The PDK used here is ASAP7 with modified .lib files: the timing, capacitance and power values were changed, while the .lef, .gds and wire RC files are unchanged. All results below are for the modified .lib, and differ from what the original PDK gives.

### src/rtl/ctrl_multiciclo.sv
`default_nettype none
// ============================================================================
// Module      : ctrl_multiciclo
// Description : Multi-cycle control FSM for the 26-bit core. Sequences
//               instruction fetch, decode, ALU execute, data memory access,
//               register writeback and PC update. Also hosts a memory-wait
//               watchdog and a retired-instruction counter.
// Ports       : clk, rst_n          clock, async active-low reset
//               start_i             leave IDLE/HALTED and begin fetching
//               opcode_i[5:0]       decoded opcode (valid from EXEC onward)
//               flag_z_i, flag_n_i  ALU compare flags
//               imem_req_o / imem_ready_i         instruction fetch handshake
//               dmem_req_o, dmem_we_o / dmem_ready_i  data access handshake
//               ir_we_o, dec_en_o, alu_src_imm_o, alu_op_o, reg_we_o,
//               wb_sel_mem_o, pc_we_o, pc_src_o   datapath controls
//               busy_o, halted_o, err_o, retired_cnt_o  status
// Revision    : 1.0 - initial release
// ============================================================================
module ctrl_multiciclo #(
  parameter int CNT_W    = 16,
  parameter int WAIT_MAX = 255
) (
  input  logic             clk,
  input  logic             rst_n,
  input  logic             start_i,
  input  logic [5:0]       opcode_i,
  input  logic             flag_z_i,
  input  logic             flag_n_i,
  output logic             imem_req_o,
  input  logic             imem_ready_i,
  output logic             dmem_req_o,
  output logic             dmem_we_o,
  input  logic             dmem_ready_i,
  output logic             ir_we_o,
  output logic             dec_en_o,
  output logic             alu_src_imm_o,
  output logic [2:0]       alu_op_o,
  output logic             reg_we_o,
  output logic             wb_sel_mem_o,
  output logic             pc_we_o,
  output logic [1:0]       pc_src_o,
  output logic             busy_o,
  output logic             halted_o,
  output logic             err_o,
  output logic [CNT_W-1:0] retired_cnt_o
);

  localparam int              WAIT_W      = $clog2(WAIT_MAX + 1);
  // Value of the wait counter during the last permitted not-ready cycle.
  localparam logic [WAIT_W-1:0] C_WAIT_LAST = WAIT_W'(WAIT_MAX - 1);
  localparam logic [5:0]      C_OP_HALT   = 6'b111111;
  localparam logic [1:0]      C_CLS_MEM   = 2'b10;
  localparam logic [1:0]      C_CLS_BR    = 2'b11;

  typedef enum logic [3:0] {
    S_IDLE   = 4'd0,
    S_FETCH  = 4'd1,
    S_DECODE = 4'd2,
    S_EXEC   = 4'd3,
    S_MEM    = 4'd4,
    S_WB     = 4'd5,
    S_BR     = 4'd6,
    S_HALTED = 4'd7,
    S_ERROR  = 4'd8
  } state_e;

  state_e             state_q, state_d;
  logic [WAIT_W-1:0]  wait_q,  wait_d;
  logic [CNT_W-1:0]   retired_q, retired_d;
  logic               retire;
  logic               br_taken;
  logic [1:0]         op_cls;

  assign op_cls = opcode_i[5:4];

  // Compare-branch condition selected by subop; subops 1xx never branch.
  always_comb begin
    br_taken = 1'b0;
    case (opcode_i[2:0])
      3'b000:  br_taken =  flag_z_i;
      3'b001:  br_taken = ~flag_z_i;
      3'b010:  br_taken =  flag_n_i;
      3'b011:  br_taken = ~flag_n_i;
      default: br_taken = 1'b0;
    endcase
  end

  always_comb begin
    state_d       = state_q;
    retire        = 1'b0;
    imem_req_o    = 1'b0;
    dmem_req_o    = 1'b0;
    dmem_we_o     = 1'b0;
    ir_we_o       = 1'b0;
    dec_en_o      = 1'b0;
    alu_src_imm_o = 1'b0;
    alu_op_o      = 3'b000;
    reg_we_o      = 1'b0;
    wb_sel_mem_o  = 1'b0;
    pc_we_o       = 1'b0;
    pc_src_o      = 2'b00;
    halted_o      = 1'b0;
    err_o         = 1'b0;

    case (state_q)
      S_IDLE: begin
        if (start_i) state_d = S_FETCH;
      end
      S_FETCH: begin
        imem_req_o = 1'b1;
        if (imem_ready_i) begin
          // PC+1 is written in the same cycle the word is captured.
          ir_we_o  = 1'b1;
          pc_we_o  = 1'b1;
          pc_src_o = 2'b00;
          state_d  = S_DECODE;
        end else if (wait_q == C_WAIT_LAST) begin
          state_d = S_ERROR;
        end
      end
      S_DECODE: begin
        dec_en_o = 1'b1;
        state_d  = S_EXEC;
      end
      S_EXEC: begin
        alu_src_imm_o = (op_cls != C_CLS_BR) & opcode_i[3];
        if (opcode_i == C_OP_HALT) begin
          retire  = 1'b1;
          state_d = S_HALTED;
        end else begin
          case (op_cls)
            2'b00, 2'b01: begin
              alu_op_o = opcode_i[2:0];
              state_d  = S_WB;
            end
            C_CLS_MEM: begin
              alu_op_o = 3'b000;  // address = rn + imm10
              state_d  = S_MEM;
            end
            default: begin
              alu_op_o = opcode_i[3] ? 3'b000 : 3'b001;
              state_d  = S_BR;
            end
          endcase
        end
      end
      S_MEM: begin
        dmem_req_o = 1'b1;
        dmem_we_o  = opcode_i[0];
        if (dmem_ready_i) begin
          if (opcode_i[0]) begin
            retire  = 1'b1;
            state_d = S_FETCH;
          end else begin
            state_d = S_WB;
          end
        end else if (wait_q == C_WAIT_LAST) begin
          state_d = S_ERROR;
        end
      end
      S_WB: begin
        reg_we_o     = 1'b1;
        wb_sel_mem_o = (op_cls == C_CLS_MEM);
        retire       = 1'b1;
        state_d      = S_FETCH;
      end
      S_BR: begin
        if (opcode_i[3]) begin
          pc_we_o  = 1'b1;
          pc_src_o = 2'b10;
        end else if (br_taken) begin
          pc_we_o  = 1'b1;
          pc_src_o = 2'b01;
        end
        retire  = 1'b1;
        state_d = S_FETCH;
      end
      S_HALTED: begin
        halted_o = 1'b1;
        if (start_i) state_d = S_FETCH;
      end
      S_ERROR: begin
        err_o = 1'b1;
      end
      default: begin
        state_d = S_IDLE;
      end
    endcase
  end

  // The wait counter only survives while sitting in the same wait state with
  // ready low; any other cycle leaves it at zero, so every entry into FETCH or
  // MEM starts from a cleared count.
  always_comb begin
    wait_d = '0;
    if (((state_q == S_FETCH) && !imem_ready_i && (state_d == S_FETCH)) ||
        ((state_q == S_MEM)   && !dmem_ready_i && (state_d == S_MEM))) begin
      wait_d = wait_q + 1'b1;
    end
  end

  assign retired_d = retired_q + {{(CNT_W-1){1'b0}}, retire};

  always_ff @(posedge clk or negedge rst_n) begin
    if (!rst_n) begin
      state_q   <= S_IDLE;
      wait_q    <= '0;
      retired_q <= '0;
    end else begin
      state_q   <= state_d;
      wait_q    <= wait_d;
      retired_q <= retired_d;
    end
  end

  assign busy_o        = (state_q != S_IDLE) && (state_q != S_HALTED) &&
                         (state_q != S_ERROR);
  assign retired_cnt_o = retired_q;

endmodule
`default_nettype wire

### config.mk
export PLATFORM = asap7
export DESIGN_NAME = ctrl_multiciclo
export DESIGN_NICKNAME = d
export VERILOG_FILES = /design/src/rtl/ctrl_multiciclo.sv
export SDC_FILE = /design/constraint.sdc
export NUM_CORES = 1
export LEC_CHECK = 0
export BUFFER_PORTS_ARGS = -buffer_cell BUFx2_ASAP7_75t_R
export CAP_MARGIN = 10
export CORE_MARGIN = 1.5
export CORE_UTILIZATION = 38
export CORNER = WC
export CTS_BUF_LIST = BUFx4_ASAP7_75t_R BUFx8_ASAP7_75t_R
export CTS_CLUSTER_DIAMETER = 20
export CTS_CLUSTER_SIZE = 8
export DETAILED_ROUTE_END_ITERATION = 10
export PLACE_DENSITY = 0.64
export RECOVER_POWER = 100
export SLEW_MARGIN = 5
export SYNTH_ARGS = -nofsm -noshare
export SYNTH_HDL_FRONTEND = slang
export SYNTH_SLANG_ARGS = --single-unit
export WC_NLDM_LIB_FILES = /design/modified/asap7sc7p5t_AO_RVT_SS_nldm_211120.lib /design/modified/asap7sc7p5t_INVBUF_RVT_SS_nldm_220122.lib /design/modified/asap7sc7p5t_OA_RVT_SS_nldm_211120.lib /design/modified/asap7sc7p5t_SIMPLE_RVT_SS_nldm_211120.lib /design/modified/asap7sc7p5t_SEQ_RVT_SS_nldm_220123.lib
### constraint.sdc
# times in ps, capacitances in fF
create_clock -name clk -period 460 [get_ports clk]
set_input_delay 23 -clock clk [delete_from_list [all_inputs] [get_ports clk]]
set_output_delay 23 -clock clk [all_outputs]
set_load 3 [all_outputs]
### asap7_excerpts/config.mk
# From asap7/config.mk (excerpt)
# The design's config.mk overrides what is set with ?=.
export DONT_USE_CELLS          = *x1p*_ASAP7* *xp*_ASAP7*
export DONT_USE_CELLS          += SDF* ICG*
export IO_PLACER_H             ?= M4
export IO_PLACER_V             ?= M5
export MIN_ROUTING_LAYER       ?= M2
export MIN_CLK_ROUTING_LAYER   ?= M4
export MAX_ROUTING_LAYER       ?= M7
### asap7_excerpts/tech.lef
# From asap7/lef/asap7_tech_1x_201209.lef (excerpt)
LAYER M2
  TYPE ROUTING ;
  DIRECTION HORIZONTAL ;
  WIDTH 0.018 ;
  PITCH 0.045 0.036 ;
END M2
LAYER M3
  TYPE ROUTING ;
  DIRECTION VERTICAL ;
  PITCH 0.036 ;
  WIDTH 0.018 ;
END M3
LAYER M4
  TYPE ROUTING ;
  DIRECTION HORIZONTAL ;
  PITCH 0.048 ;
  WIDTH 0.024 ;
END M4
LAYER M5
  TYPE ROUTING ;
  DIRECTION VERTICAL ;
  PITCH 0.048 ;
  WIDTH 0.024 ;
END M5
LAYER M6
  TYPE ROUTING ;
  DIRECTION HORIZONTAL ;
  PITCH 0.064 ;
  WIDTH 0.032 ;
END M6
LAYER M7
  TYPE ROUTING ;
  DIRECTION VERTICAL ;
  PITCH 0.064 ;
  WIDTH 0.032 ;
  TYPE ROUTING ;
  DIRECTION VERTICAL ;
END M7
# From asap7/lef/asap7sc7p5t_28_R_1x_220121a.lef (excerpt)
SITE asap7sc7p5t
  CLASS CORE ;
  SIZE 0.054 BY 0.270 ;
END asap7sc7p5t
### asap7_excerpts/setRC.tcl
# From asap7/setRC.tcl (excerpt)
# Resistance in kohm and capacitance in fF, per um of wire. Final timing uses extracted values instead.
set_layer_rc -layer M2 -resistance 4.62311E-02 -capacitance 1.84542E-01
set_layer_rc -layer M3 -resistance 3.63251E-02 -capacitance 1.53955E-01
set_layer_rc -layer M4 -resistance 2.03083E-02 -capacitance 1.89434E-01
set_layer_rc -layer M5 -resistance 1.93005E-02 -capacitance 1.71593E-01
set_layer_rc -layer M6 -resistance 1.18619E-02 -capacitance 1.76146E-01
set_layer_rc -layer M7 -resistance 1.25311E-02 -capacitance 1.47030E-01
set_wire_rc -signal -resistance 3.23151E-02 -capacitance 1.73323E-01
set_wire_rc -clock -resistance 5.13971E-02 -capacitance 1.44549E-01
### asap7_excerpts/modified/cells.lib
/* Modified .lib (not the original ASAP7 values) */
/* An excerpt, not the whole library; the values are the modified ones that the flow read. It holds,
   for a selection of cell families, the type with the most total area after synthesis. It also
   covers part of the worst setup path after layout. Some of that path's arcs have their delay
   table, with only the index points near the path's slews and loads. Where several tables fit an
   arc's edges, the slowest sets its delay; tables that set no delay on this path are left out. The
   other tables are samples, cut to their first index points. All files have the units and
   conditions of the first. Other cells, attributes and tables are omitted. */
/* /design/modified/asap7sc7p5t_AO_RVT_SS_nldm_211120.lib (modified) */
library (asap7sc7p5t_AO_RVT_SS_nldm_211120) {
  delay_model : table_lookup;
  capacitive_load_unit (1,ff);
  leakage_power_unit : "1pW";
  time_unit : "1ps";
  voltage_unit : "1V";
  nom_voltage : 0.63;
  lu_table_template (delay_template_7x7_x1) {
    variable_1 : input_net_transition;
    variable_2 : total_output_net_capacitance;
  }
  cell (AO21x1_ASAP7_75t_R) {
    area : 0.08748;
    leakage_power () {
      value : 1962.55;
    }
    pin (Y) {
      direction : output;
      function : "(A1 * A2) + (B)";
      max_capacitance : 46.08;
      timing () {
        related_pin : "A1";
        timing_sense : positive_unate;
        timing_type : combinational;
        cell_rise (delay_template_7x7_x1) {
          index_1 ("5, 10");
          index_2 ("0.72, 1.44, 2.88");
          values ( \
            "24.5304, 29.7503, 39.3674", \
            "25.7857, 31.0087, 40.6244" \
          );
        }
      }
    }
    pin (A1) {
      direction : input;
      capacitance : 0.550521;
      rise_capacitance : 0.550521;
      fall_capacitance : 0.542554;
    }
    pin (A2) {
      direction : input;
      capacitance : 0.56523;
      rise_capacitance : 0.564975;
      fall_capacitance : 0.56523;
    }
    pin (B) {
      direction : input;
      capacitance : 0.566181;
      rise_capacitance : 0.562115;
      fall_capacitance : 0.566181;
    }
  }
}
/* /design/modified/asap7sc7p5t_INVBUF_RVT_SS_nldm_220122.lib (modified) */
library (asap7sc7p5t_INVBUF_RVT_SS_nldm_211120) {
  lu_table_template (delay_template_7x7_x1) {
    variable_1 : input_net_transition;
    variable_2 : total_output_net_capacitance;
  }
  power_lut_template (power_template_7x7_x1) {
    variable_1 : input_transition_time;
    variable_2 : total_output_net_capacitance;
  }
  cell (BUFx2_ASAP7_75t_R) {
    area : 0.0729;
    pin (Y) {
      direction : output;
      function : "A";
      max_capacitance : 92.16;
      timing () {
        related_pin : "A";
        timing_sense : positive_unate;
        timing_type : combinational;
        cell_fall (delay_template_7x7_x1) {
          index_1 ("10, 20, 40");
          index_2 ("1.44, 2.88, 5.76");
          values ( \
            "33.1567, 38.3911, 47.3303", \
            "37.243, 42.4959, 51.4231", \
            "45.1878, 50.4494, 59.3412" \
          );
        }
      }
    }
    pin (A) {
      direction : input;
      capacitance : 0.582475;
      rise_capacitance : 0.582475;
      fall_capacitance : 0.582331;
    }
  }
  cell (BUFx6f_ASAP7_75t_R) {
    area : 0.1458;
    leakage_power () {
      value : 7298.45;
    }
    pin (Y) {
      direction : output;
      function : "A";
      max_capacitance : 184.32;
    }
    pin (A) {
      direction : input;
      capacitance : 1.28713;
      rise_capacitance : 1.28713;
      fall_capacitance : 1.28572;
    }
  }
  cell (INVx1_ASAP7_75t_R) {
    area : 0.04374;
    leakage_power () {
      value : 1039.52;
    }
    pin (Y) {
      direction : output;
      function : "!A";
      max_capacitance : 46.08;
      timing () {
        related_pin : "A";
        timing_sense : negative_unate;
        timing_type : combinational;
        cell_rise (delay_template_7x7_x1) {
          index_1 ("5, 10");
          index_2 ("0.72, 1.44");
          values ( \
            "8.74371, 12.8685", \
            "10.3008, 14.4541" \
          );
        }
      }
      internal_power () {
        related_pin : "A";
        rise_power (power_template_7x7_x1) {
          index_1 ("5, 10, 20");
          index_2 ("0.72, 1.44, 2.88");
          values ( \
            "0.112178, 0.113909, 0.115141", \
            "0.108971, 0.111439, 0.11289", \
            "0.105297, 0.107003, 0.108822" \
          );
        }
      }
    }
    pin (A) {
      direction : input;
      capacitance : 0.729245;
      rise_capacitance : 0.729245;
      fall_capacitance : 0.728421;
    }
  }
}
/* /design/modified/asap7sc7p5t_OA_RVT_SS_nldm_211120.lib (modified) */
library (asap7sc7p5t_OA_RVT_SS_nldm_211120) {
  lu_table_template (delay_template_7x7_x1) {
    variable_1 : input_net_transition;
    variable_2 : total_output_net_capacitance;
  }
  cell (OA211x2_ASAP7_75t_R) {
    area : 0.11664;
    pin (Y) {
      direction : output;
      function : "(A1 * B * C) + (A2 * B * C)";
      max_capacitance : 92.16;
      timing () {
        related_pin : "B";
        timing_sense : positive_unate;
        timing_type : combinational;
        when : "(A1 * A2 * C)";
        cell_fall (delay_template_7x7_x1) {
          index_1 ("10, 20, 40");
          index_2 ("1.44, 2.88");
          values ( \
            "57.631, 64.2299", \
            "61.0258, 67.6219", \
            "68.4717, 75.0633" \
          );
        }
      }
    }
    pin (A1) {
      direction : input;
      capacitance : 0.538496;
      rise_capacitance : 0.535564;
      fall_capacitance : 0.538496;
    }
    pin (A2) {
      direction : input;
      capacitance : 0.57287;
      rise_capacitance : 0.57287;
      fall_capacitance : 0.572334;
    }
    pin (B) {
      direction : input;
      capacitance : 0.434281;
      rise_capacitance : 0.434281;
      fall_capacitance : 0.428323;
    }
    pin (C) {
      direction : input;
      capacitance : 0.446436;
      rise_capacitance : 0.446436;
      fall_capacitance : 0.43824;
    }
  }
  cell (OAI21x1_ASAP7_75t_R) {
    area : 0.11664;
    leakage_power () {
      value : 4467.55;
    }
    pin (Y) {
      direction : output;
      function : "(!A1 * !A2) + (!B)";
      max_capacitance : 46.08;
    }
    pin (A1) {
      direction : input;
      capacitance : 1.22361;
      rise_capacitance : 1.22361;
      fall_capacitance : 1.21199;
    }
    pin (A2) {
      direction : input;
      capacitance : 1.0405;
      rise_capacitance : 1.0405;
      fall_capacitance : 1.03827;
    }
    pin (B) {
      direction : input;
      capacitance : 1.3894;
      rise_capacitance : 1.3883;
      fall_capacitance : 1.3894;
    }
  }
}
/* /design/modified/asap7sc7p5t_SIMPLE_RVT_SS_nldm_211120.lib (modified) */
library (asap7sc7p5t_SIMPLE_RVT_SS_nldm_211120) {
  lu_table_template (delay_template_7x7_x1) {
    variable_1 : input_net_transition;
    variable_2 : total_output_net_capacitance;
  }
  power_lut_template (power_template_7x7_x1) {
    variable_1 : input_transition_time;
    variable_2 : total_output_net_capacitance;
  }
  cell (AND2x2_ASAP7_75t_R) {
    area : 0.08748;
    pin (Y) {
      direction : output;
      function : "(A * B)";
      max_capacitance : 92.16;
      timing () {
        related_pin : "A";
        timing_sense : positive_unate;
        timing_type : combinational;
        cell_fall (delay_template_7x7_x1) {
          index_1 ("20, 40, 80");
          index_2 ("1.44, 2.88, 5.76");
          values ( \
            "26.8757, 30.5344, 36.7091", \
            "32.5798, 36.2248, 42.4237", \
            "41.919, 45.7448, 52.0743" \
          );
        }
      }
    }
    pin (A) {
      direction : input;
      capacitance : 0.501196;
      rise_capacitance : 0.501196;
      fall_capacitance : 0.489612;
    }
    pin (B) {
      direction : input;
      capacitance : 0.549235;
      rise_capacitance : 0.548675;
      fall_capacitance : 0.549235;
    }
  }
  cell (AND3x1_ASAP7_75t_R) {
    area : 0.08748;
    leakage_power () {
      value : 2985.44;
    }
    pin (Y) {
      direction : output;
      function : "(A * B * C)";
      max_capacitance : 46.08;
      internal_power () {
        related_pin : "C";
        rise_power (power_template_7x7_x1) {
          index_1 ("5, 10");
          index_2 ("0.72, 1.44, 2.88");
          values ( \
            "0.0888481, 0.0921498, 0.0955446", \
            "0.0867277, 0.089956, 0.0933474" \
          );
        }
      }
    }
    pin (A) {
      direction : input;
      capacitance : 0.614508;
      rise_capacitance : 0.612692;
      fall_capacitance : 0.614508;
    }
    pin (B) {
      direction : input;
      capacitance : 0.572469;
      rise_capacitance : 0.572469;
      fall_capacitance : 0.562222;
    }
    pin (C) {
      direction : input;
      capacitance : 0.571584;
      rise_capacitance : 0.571584;
      fall_capacitance : 0.559357;
    }
  }
  cell (NAND2x1_ASAP7_75t_R) {
    area : 0.08748;
    leakage_power () {
      value : 1285.07;
    }
    pin (Y) {
      direction : output;
      function : "(!A) + (!B)";
      max_capacitance : 46.08;
      timing () {
        related_pin : "A";
        timing_sense : negative_unate;
        timing_type : combinational;
        cell_rise (delay_template_7x7_x1) {
          index_1 ("5, 10");
          index_2 ("0.72, 1.44");
          values ( \
            "13.5866, 17.8947", \
            "15.079, 19.4241" \
          );
        }
      }
    }
    pin (A) {
      direction : input;
      capacitance : 1.30411;
      rise_capacitance : 1.30411;
      fall_capacitance : 1.25831;
    }
    pin (B) {
      direction : input;
      capacitance : 1.30347;
      rise_capacitance : 1.30334;
      fall_capacitance : 1.30347;
    }
  }
  cell (NOR2x1_ASAP7_75t_R) {
    area : 0.08748;
    leakage_power () {
      value : 2583.33;
    }
    pin (Y) {
      direction : output;
      function : "(!A * !B)";
      max_capacitance : 46.08;
      timing () {
        related_pin : "A";
        timing_sense : negative_unate;
        timing_type : combinational;
        cell_rise (delay_template_7x7_x1) {
          index_1 ("5, 10, 20");
          index_2 ("0.72, 1.44");
          values ( \
            "10.7374, 14.318", \
            "11.9941, 15.6013", \
            "14.1697, 17.8038" \
          );
        }
      }
    }
    pin (A) {
      direction : input;
      capacitance : 1.06243;
      rise_capacitance : 1.03179;
      fall_capacitance : 1.06243;
    }
    pin (B) {
      direction : input;
      capacitance : 1.07989;
      rise_capacitance : 1.07989;
      fall_capacitance : 1.07794;
    }
  }
  cell (OR4x1_ASAP7_75t_R) {
    area : 0.10206;
    leakage_power () {
      value : 2282.82;
    }
    pin (Y) {
      direction : output;
      function : "(A) + (B) + (C) + (D)";
      max_capacitance : 46.08;
      timing () {
        related_pin : "A";
        timing_sense : positive_unate;
        timing_type : combinational;
        cell_rise (delay_template_7x7_x1) {
          index_1 ("5, 10");
          index_2 ("0.72, 1.44");
          values ( \
            "13.5332, 16.959", \
            "14.8488, 18.2752" \
          );
        }
      }
    }
    pin (A) {
      direction : input;
      capacitance : 0.681405;
      rise_capacitance : 0.681405;
      fall_capacitance : 0.677939;
    }
    pin (B) {
      direction : input;
      capacitance : 0.627152;
      rise_capacitance : 0.619282;
      fall_capacitance : 0.627152;
    }
    pin (C) {
      direction : input;
      capacitance : 0.622199;
      rise_capacitance : 0.612475;
      fall_capacitance : 0.622199;
    }
    pin (D) {
      direction : input;
      capacitance : 0.645684;
      rise_capacitance : 0.633808;
      fall_capacitance : 0.645684;
    }
  }
  cell (TIEHIx1_ASAP7_75t_R) {
    area : 0.04374;
    leakage_power () {
      value : 1.2978;
    }
    pin (H) {
      direction : output;
      function : "1";
    }
  }
  cell (XNOR2x1_ASAP7_75t_R) {
    area : 0.17496;
    leakage_power () {
      value : 5384.28;
    }
    pin (Y) {
      direction : output;
      function : "(A * B) + (!A * !B)";
      max_capacitance : 46.08;
      timing () {
        related_pin : "A";
        timing_sense : positive_unate;
        timing_type : combinational;
        when : "B";
        cell_rise (delay_template_7x7_x1) {
          index_1 ("5, 10, 20");
          index_2 ("0.72, 1.44, 2.88");
          values ( \
            "27.9677, 31.3376, 36.8611", \
            "29.3894, 32.681, 38.4068", \
            "32.7913, 35.9615, 41.5531" \
          );
        }
      }
    }
    pin (A) {
      direction : input;
      capacitance : 2.10358;
      rise_capacitance : 2.08554;
      fall_capacitance : 2.10358;
    }
    pin (B) {
      direction : input;
      capacitance : 2.1169;
      rise_capacitance : 2.1082;
      fall_capacitance : 2.1169;
    }
  }
}
/* /design/modified/asap7sc7p5t_SEQ_RVT_SS_nldm_220123.lib (modified) */
library (asap7sc7p5t_SEQ_RVT_SS_nldm_220123) {
  lu_table_template (delay_template_7x7) {
    variable_1 : input_net_transition;
    variable_2 : total_output_net_capacitance;
  }
  power_lut_template (passive_power_template_7x1) {
    variable_1 : input_transition_time;
  }
  cell (DFFASRHQNx1_ASAP7_75t_R) {
    area : 0.37908;
    leakage_power () {
      value : 7928.69;
    }
    pin (QN) {
      direction : output;
      function : "IQN";
      max_capacitance : 46.08;
      timing () {
        related_pin : "CLK";
        timing_sense : non_unate;
        timing_type : rising_edge;
        cell_fall (delay_template_7x7) {
          index_1 ("40, 80");
          index_2 ("1.44, 2.88, 5.76, 11.52");
          values ( \
            "98.0486, 111.693, 131.403, 162.811", \
            "108.659, 122.304, 142.034, 173.447" \
          );
        }
      }
    }
    pin (CLK) {
      direction : input;
      capacitance : 0.494739;
      rise_capacitance : 0.494739;
      fall_capacitance : 0.494071;
      internal_power () {
        when : "(!D * !RESETN * !SETN * !QN)";
        rise_power (passive_power_template_7x1) {
          index_1 ("5, 10, 20");
          values ( \
            "0.265335, 0.26337, 0.260258" \
          );
        }
      }
    }
    pin (D) {
      direction : input;
      capacitance : 0.601705;
      rise_capacitance : 0.601705;
      fall_capacitance : 0.59473;
    }
    pin (RESETN) {
      direction : input;
      capacitance : 0.802588;
      rise_capacitance : 0.802588;
      fall_capacitance : 0.799215;
    }
    pin (SETN) {
      direction : input;
      capacitance : 1.17011;
      rise_capacitance : 1.17011;
      fall_capacitance : 1.16953;
    }
    ff (IQN,IQNN) {
      clear : "!SETN";
      clocked_on : "CLK";
      next_state : "!D";
      preset : "!RESETN";
    }
  }
}
Results with the modified .lib:
* Word-level counts from Yosys, hierarchy flattened *
Index checks and enable logic that the tools add are counted.

word-level totals
  flip-flop bits (word level) = 28
  input port bits = 13
  output and inout port bits = 33
  logic and storage cells = 79

operators by class
  add/subtract/negate cells = 2
  equal/unequal tests = 20
  mux-type cells = 35
  bitwise gates (word level) = 3
  reduce and logical (&&, ||, !) cells = 16

operators by type and width
  operator                                                               number
  4-bit one-hot mux with 7 select lines                                  1
  4-bit by 3-bit equality test with 1-bit output, second input constant  5
  1-bit two-way mux                                                      18
  16-bit by 1-bit adder with 16-bit output                               1
  4-bit two-way mux                                                      4
  3-bit two-way mux                                                      3
  8-bit by 1-bit adder with 8-bit output, second input constant          1
  4-bit by 1-bit equality test with 1-bit output, second input constant  2
  4-bit by 2-bit equality test with 1-bit output, second input constant  2
  8-bit equality test, second input constant                             1
  8-bit two-way mux                                                      1
  3-bit by 2-bit equality test with 1-bit output, second input constant  2
  6-bit equality test, second input constant                             1
  1-bit logical AND                                                      6
  2-bit two-way mux                                                      3
  3-bit one-hot mux with 2 select lines                                  1
  2-bit OR reduction                                                     3
  4-bit equality test, second input constant                             1
  4-bit zero test                                                        1
  4-bit by 3-bit != test with 1-bit output, second input constant        1
  4-bit != test, second input constant                                   1
  1-bit one-hot mux with 4 select lines                                  1
  2-bit one-hot mux with 2 select lines                                  1
  4-bit nonzero test                                                     1
  12 further kinds                                                       14

* Depth between registers and ports, before layout *
  word-level depth = 9
  gate-level depth with buffers = 8
  mapped depth without buffers = 5

* Worst setup path after synthesis *
No wires, ideal clock.

  path kind = reg-to-reg
  start = register state_q[2]
  end = register retired_q[7] (netlist: retired_cnt_o[7])
  setup time = 37.6 ps
  arrival = 423.6 ps
  path slack = -1.3 ps
  cell stages (with the launch flop) = 8
  buffers on the path = 2
  clock period less this slack = 461.3 ps
  cells stage by stage = DFFASRHQNx1 -> INVx1 -> AND3x1 -> BUFx6f -> AOI211x1 -> BUFx6f -> OR4x1 -> XNOR2x1

between the ends
  word-level cells in the longest chain between the ends = 4
  elaborated cells on any way between the ends = 7
  classes of those cells = 1 x add/sub; 4 x eq/ne; 1 x mux; 1 x reduce/logical

ends and longest elaborated chain
  item                                            RTL line  text
  from (decl)                                     67        state_e state_q, state_d;
  from (signal assigned)                          210       state_q <= state_d;
  4-bit by 3-bit equality test with 1-bit output  105       case (state_q)
  2-bit OR reduction (no source line)             n/a
  1-bit one-hot mux with 3 select lines (*)       105
  16-bit by 1-bit adder with 16-bit output (*)    202       assign retired_d = retired_q + {{(CNT_W-1){1'b0}}, retire};
  via retired_d[7]                                69        logic [CNT_W-1:0] retired_q, retired_d;
  to (signal assigned)                            212       retired_q <= retired_d;
  to (decl)                                       69

Mark *: on every way through the listed nets, which the timed path passes. The rest lies on a longest branch.

* Worst setup path after layout *
  start = register state_q[3]
  end = output port alu_src_imm_o

between the ends
  word-level cells in the longest chain between the ends = 2

ends and longest elaborated chain
  item                                            RTL line  text
  4-bit by 2-bit equality test with 1-bit output  105
  1-bit two-way mux                               105
  to (decl)                                       36        output logic alu_src_imm_o,

No other way between the ends.

* The excerpt's cells in the synthesized netlist *
cells by type
  library cell      number  total area (µm²)
  DFFASRHQNx1       28      10.614
  AND3x1            19      1.662
  AND2x2            15      1.312
  INVx1             29      1.268
  XNOR2x1           7       1.225
  OR4x1             10      1.021
  BUFx6f            4       0.583
  AO21x1            6       0.525
  NAND2x1           6       0.525
  OAI21x1           4       0.467
  BUFx2             4       0.292
  OA211x2           2       0.233
  NOR2x1            1       0.087
  TIEHIx1           1       0.044
  other types (13)  41      4.986
  total             177     24.844

* Worst setup path after layout, arc by arc *
Loads are pin plus wire capacitance. Wire resistance can move a delay away from a plain table lookup.

launch
  path kind = reg-to-output
  clock arrival at the launching flip-flop = 89.8 ps

arc by arc
  library cell  arc        edges         input wire delay (ps)  input slew (ps)  fanout  load (fF)  arc delay (ps)  arrival at the output (ps)
  DFFASRHQNx1   CLK to QN  rise to fall  0.0                    48.2             6       3.99       121.3           211.1
  AND2x2        A to Y     fall to fall  0.2                    69.8             2       1.36       39.3            250.6
  BUFx2         A to Y     fall to fall  0.1                    12.9             4       2.83       39.3            290.1
  AND2x2        A to Y     fall to fall  0.2                    24.8             5       3.10       32.2            322.5
  OA211x2       B to Y     fall to fall  0.4                    18.5             1       0.82       57.6            380.6
  BUFx2         A to Y     fall to fall  0.1                    22.2             1       3.23       44.3            425.0

at the end point
  arrival = 425.3 ps
  data required time = 437.0 ps
  path slack = 11.7 ps

Results with the modified .lib:
==> impl_metrics.yaml <==
outcome:
  status: "complete, no violations"
critical_path:
  ff2ff_path_depth: 7
  crit_required_ps: 437
  path_class: "reg -> out"
  arrival_ps: 425
  crit_path_max_fanout: 6
  critPathCaptureType: "output pin"
  worst_setup_path_start_kind: "register"
sta:
  max_freq_mhz: 2230
  timing.slew.headroom: 0.282
  skew_ps: 5.82
  drv_slew: 0
  min_period_over_period: 0.975
  setup_violations: 0
  layout_setup_ws_ps: 11.7
  worst_slew_pin_slew_ps: 230
  hold_violations: 0
  fin_tns_setup_ps: 0
  layout_min_cycle_time_ps: 448
  rsz0062_at_grt: "no"
die:
  core_area_sq_um: 63.0
  die_h_um: 11.1
  initial_core_util: 0.394
  fp-row-count: 29
  die_x_um: 11.1
  die_area_sq_um: 123
  io_pins: 46
placed_design:
  place_congestion: 0.563
  io_buffer_count: 45
  pre_cts_ws_ps: -14.2
  dp_hpwl_um: 387
  dp_cells: 314
global_route:
  grt_util_all_layers: 0.0485
  grt_max_degree: 29
  overflow: 0
  grt_pass1_wl_um: 800
  grt_pass1_vias: 1774
synth:
  netlist_area_sq_um: 24.8
  synth_cells: 177
  synth_cell_types: 27
  synth_warnings: 1
  seq_area_frac_synth: 0.427
  synth.avg_cell_area_sq_um: 0.140
  ys_seq_elements: 28
clocking:
  htree_levels: 1
  clock_sinks: 28
  cts_buffers: 3
  clock_path_buffers: 2
  clk-insertion-delay-late_ps: 91
  path_clk_slew_ps: 49
  cts_tree: "done"
  root_buffer: "BUFx4"
power:
  leakage_uw: 0.602
  internal-power_uw: 157
  powerDensity_mw_per_mm2: 7790
  ir_drop_uv: 1990
  p_switching_uw: 94.8
  seqPwrFrac: 0.305
  p_comb_frac: 0.575
  p_sw_frac: 0.376
  pwr-share-clk: 0.120
drt:
  drc: 0
  wire_per_inst_um: 1.46
  ant_nets: 0
  vias_per_cell: 5.84
  vias: 1911
  drtIter0Drc: 32
  finalWirelength_um: 479
  dr.pass1.iters: 3
final_layout:
  final_cell_mix: "BUFx2 (67), DFFASRHQNx1 (28), TIEHIx1 (28), INVx1 (27), AND3x1 (19)"
  layout-drive-gt1-share: 0.405
  area_delta_synth_final_pct: 30.1
  stdcell_count: 327
  num_antenna_cells: 0
  nets: 284
  final_common_cell: "BUFx2"
hold_path:
  holdCritPathClass: "in -> async"
job:
  drv_cap: 0
path summary, 6_finish.rpt:
path	end	start	slack, ps
max reg2reg	retired_cnt_o[8]	state_q[0]	16
min	retired_cnt_o[4]	rst_n	0.08
max in group asynchronous	wait_q[2]	rst_n	409
max	alu_src_imm_o	state_q[3]	12
min reg2reg	wait_q[6]	wait_q[6]	100
min in group clk	state_q[2]	start_i	9
final cells by class:
type / count / area [sq um]
Multi-Input combinational cell: 111 / 12.0
Tap cell: 58 / 1.69
Timing Repair Buffer: 70 / 5.15
Tie cell: 28 / 1.22
Fill cell: 358 / 30.7
Clock buffer: 3 / 0.306
Sequential cell: 28 / 10.6
Inverter: 29 / 1.30
critical path: stages, from the launching register on:
cell and delay, ps:
DFFASRHQNx1 121, AND2x2 39, BUFx2 39, AND2x2 32
OA211x2 58, BUFx2 44
sequential cells by signal, summed over array words and instances (netlist names):
signal and count:
state_q 4, retired_cnt_o 16, wait_q 8
power groups by stage:
stage          Combinational [uW]  Sequential (uW)  Clock [uW]
2_1_floorplan                 107             75.8           0
3_3_place_gp                  135             78.5           0
3_5_place_dp                  135             78.6           0
4_1_cts                       143             76.8        30.9
5_1_grt                       151             77.7        32.5
6_report                      145             76.8        30.3
through the flow:
stage          power (uW)  hold WS, ps  cell area (sq um)  utilization
2_1_floorplan         183        -4.12               26.0            -
3_3_place_gp          214         84.7               31.2        0.496
3_5_place_dp          213         85.4               31.2        0.496
4_1_cts               250         3.60               32.1        0.510
5_1_grt               261         6.69               32.3        0.513
6_report              252       0.0818               32.3        0.513
logic make-up after synthesis:
| group | share of synthesized area |
|---|---|
| simple gates | 0.275 |
| buf+inv | 0.0863 |
| flops | 0.427 |
| compound gates | 0.0892 |
| xor+xnor | 0.120 |
| other cells | 0.00176 |
what timing repair did:
item / 4_1_cts / 5_1_grt
hold endpoints to repair: 31 / 0
pin swaps: 1 / 0
cloned: 0 / 0
gates resized for setup: 0 / 2
setup endpoints to repair: 3 / 2
setup buffers: 3 / 2
hold buffers: 5 / 0
metal layers:
layer	up-vias	track usage	routed length, um
M7	-	0	0
M4	25	0.0232	59
M6	0	0	0
M3	102	0.0961	234
M5	2	0.0192	19
M2	1037	0.0983	164
M1	745	-	-
Yosys cell counts:
cell	number	area share
INVx1	29	0.051
DFFASRHQNx1	28	0.43
AND3x1	19	0.067
AND2x2	15	0.053
OR4x1	10	0.041
OR3x1	8	0.028
XNOR2x1	7	0.049
XNOR2x2	7	0.045
AO21x1	6	0.021
NAND2x1	6	0.021
OR5x1	6	0.028
BUFx2	4	0.012
BUFx6f	4	0.023
OAI21x1	4	0.019
XOR2x2	4	0.026
AND4x1	3	0.012
AO32x1	3	0.014
OR2x2	3	0.011
OA211x2	2	0.0094
OA21x2	2	0.0082
AND2x4	1	0.0059
AND5x1	1	0.0047
AOI211x1	1	0.0070
AOI21x1	1	0.0047
AOI22x1	1	0.0059
NOR2x1	1	0.0035
TIEHIx1	1	0.0018
Note: power is estimated with default switching activity, not from simulation.
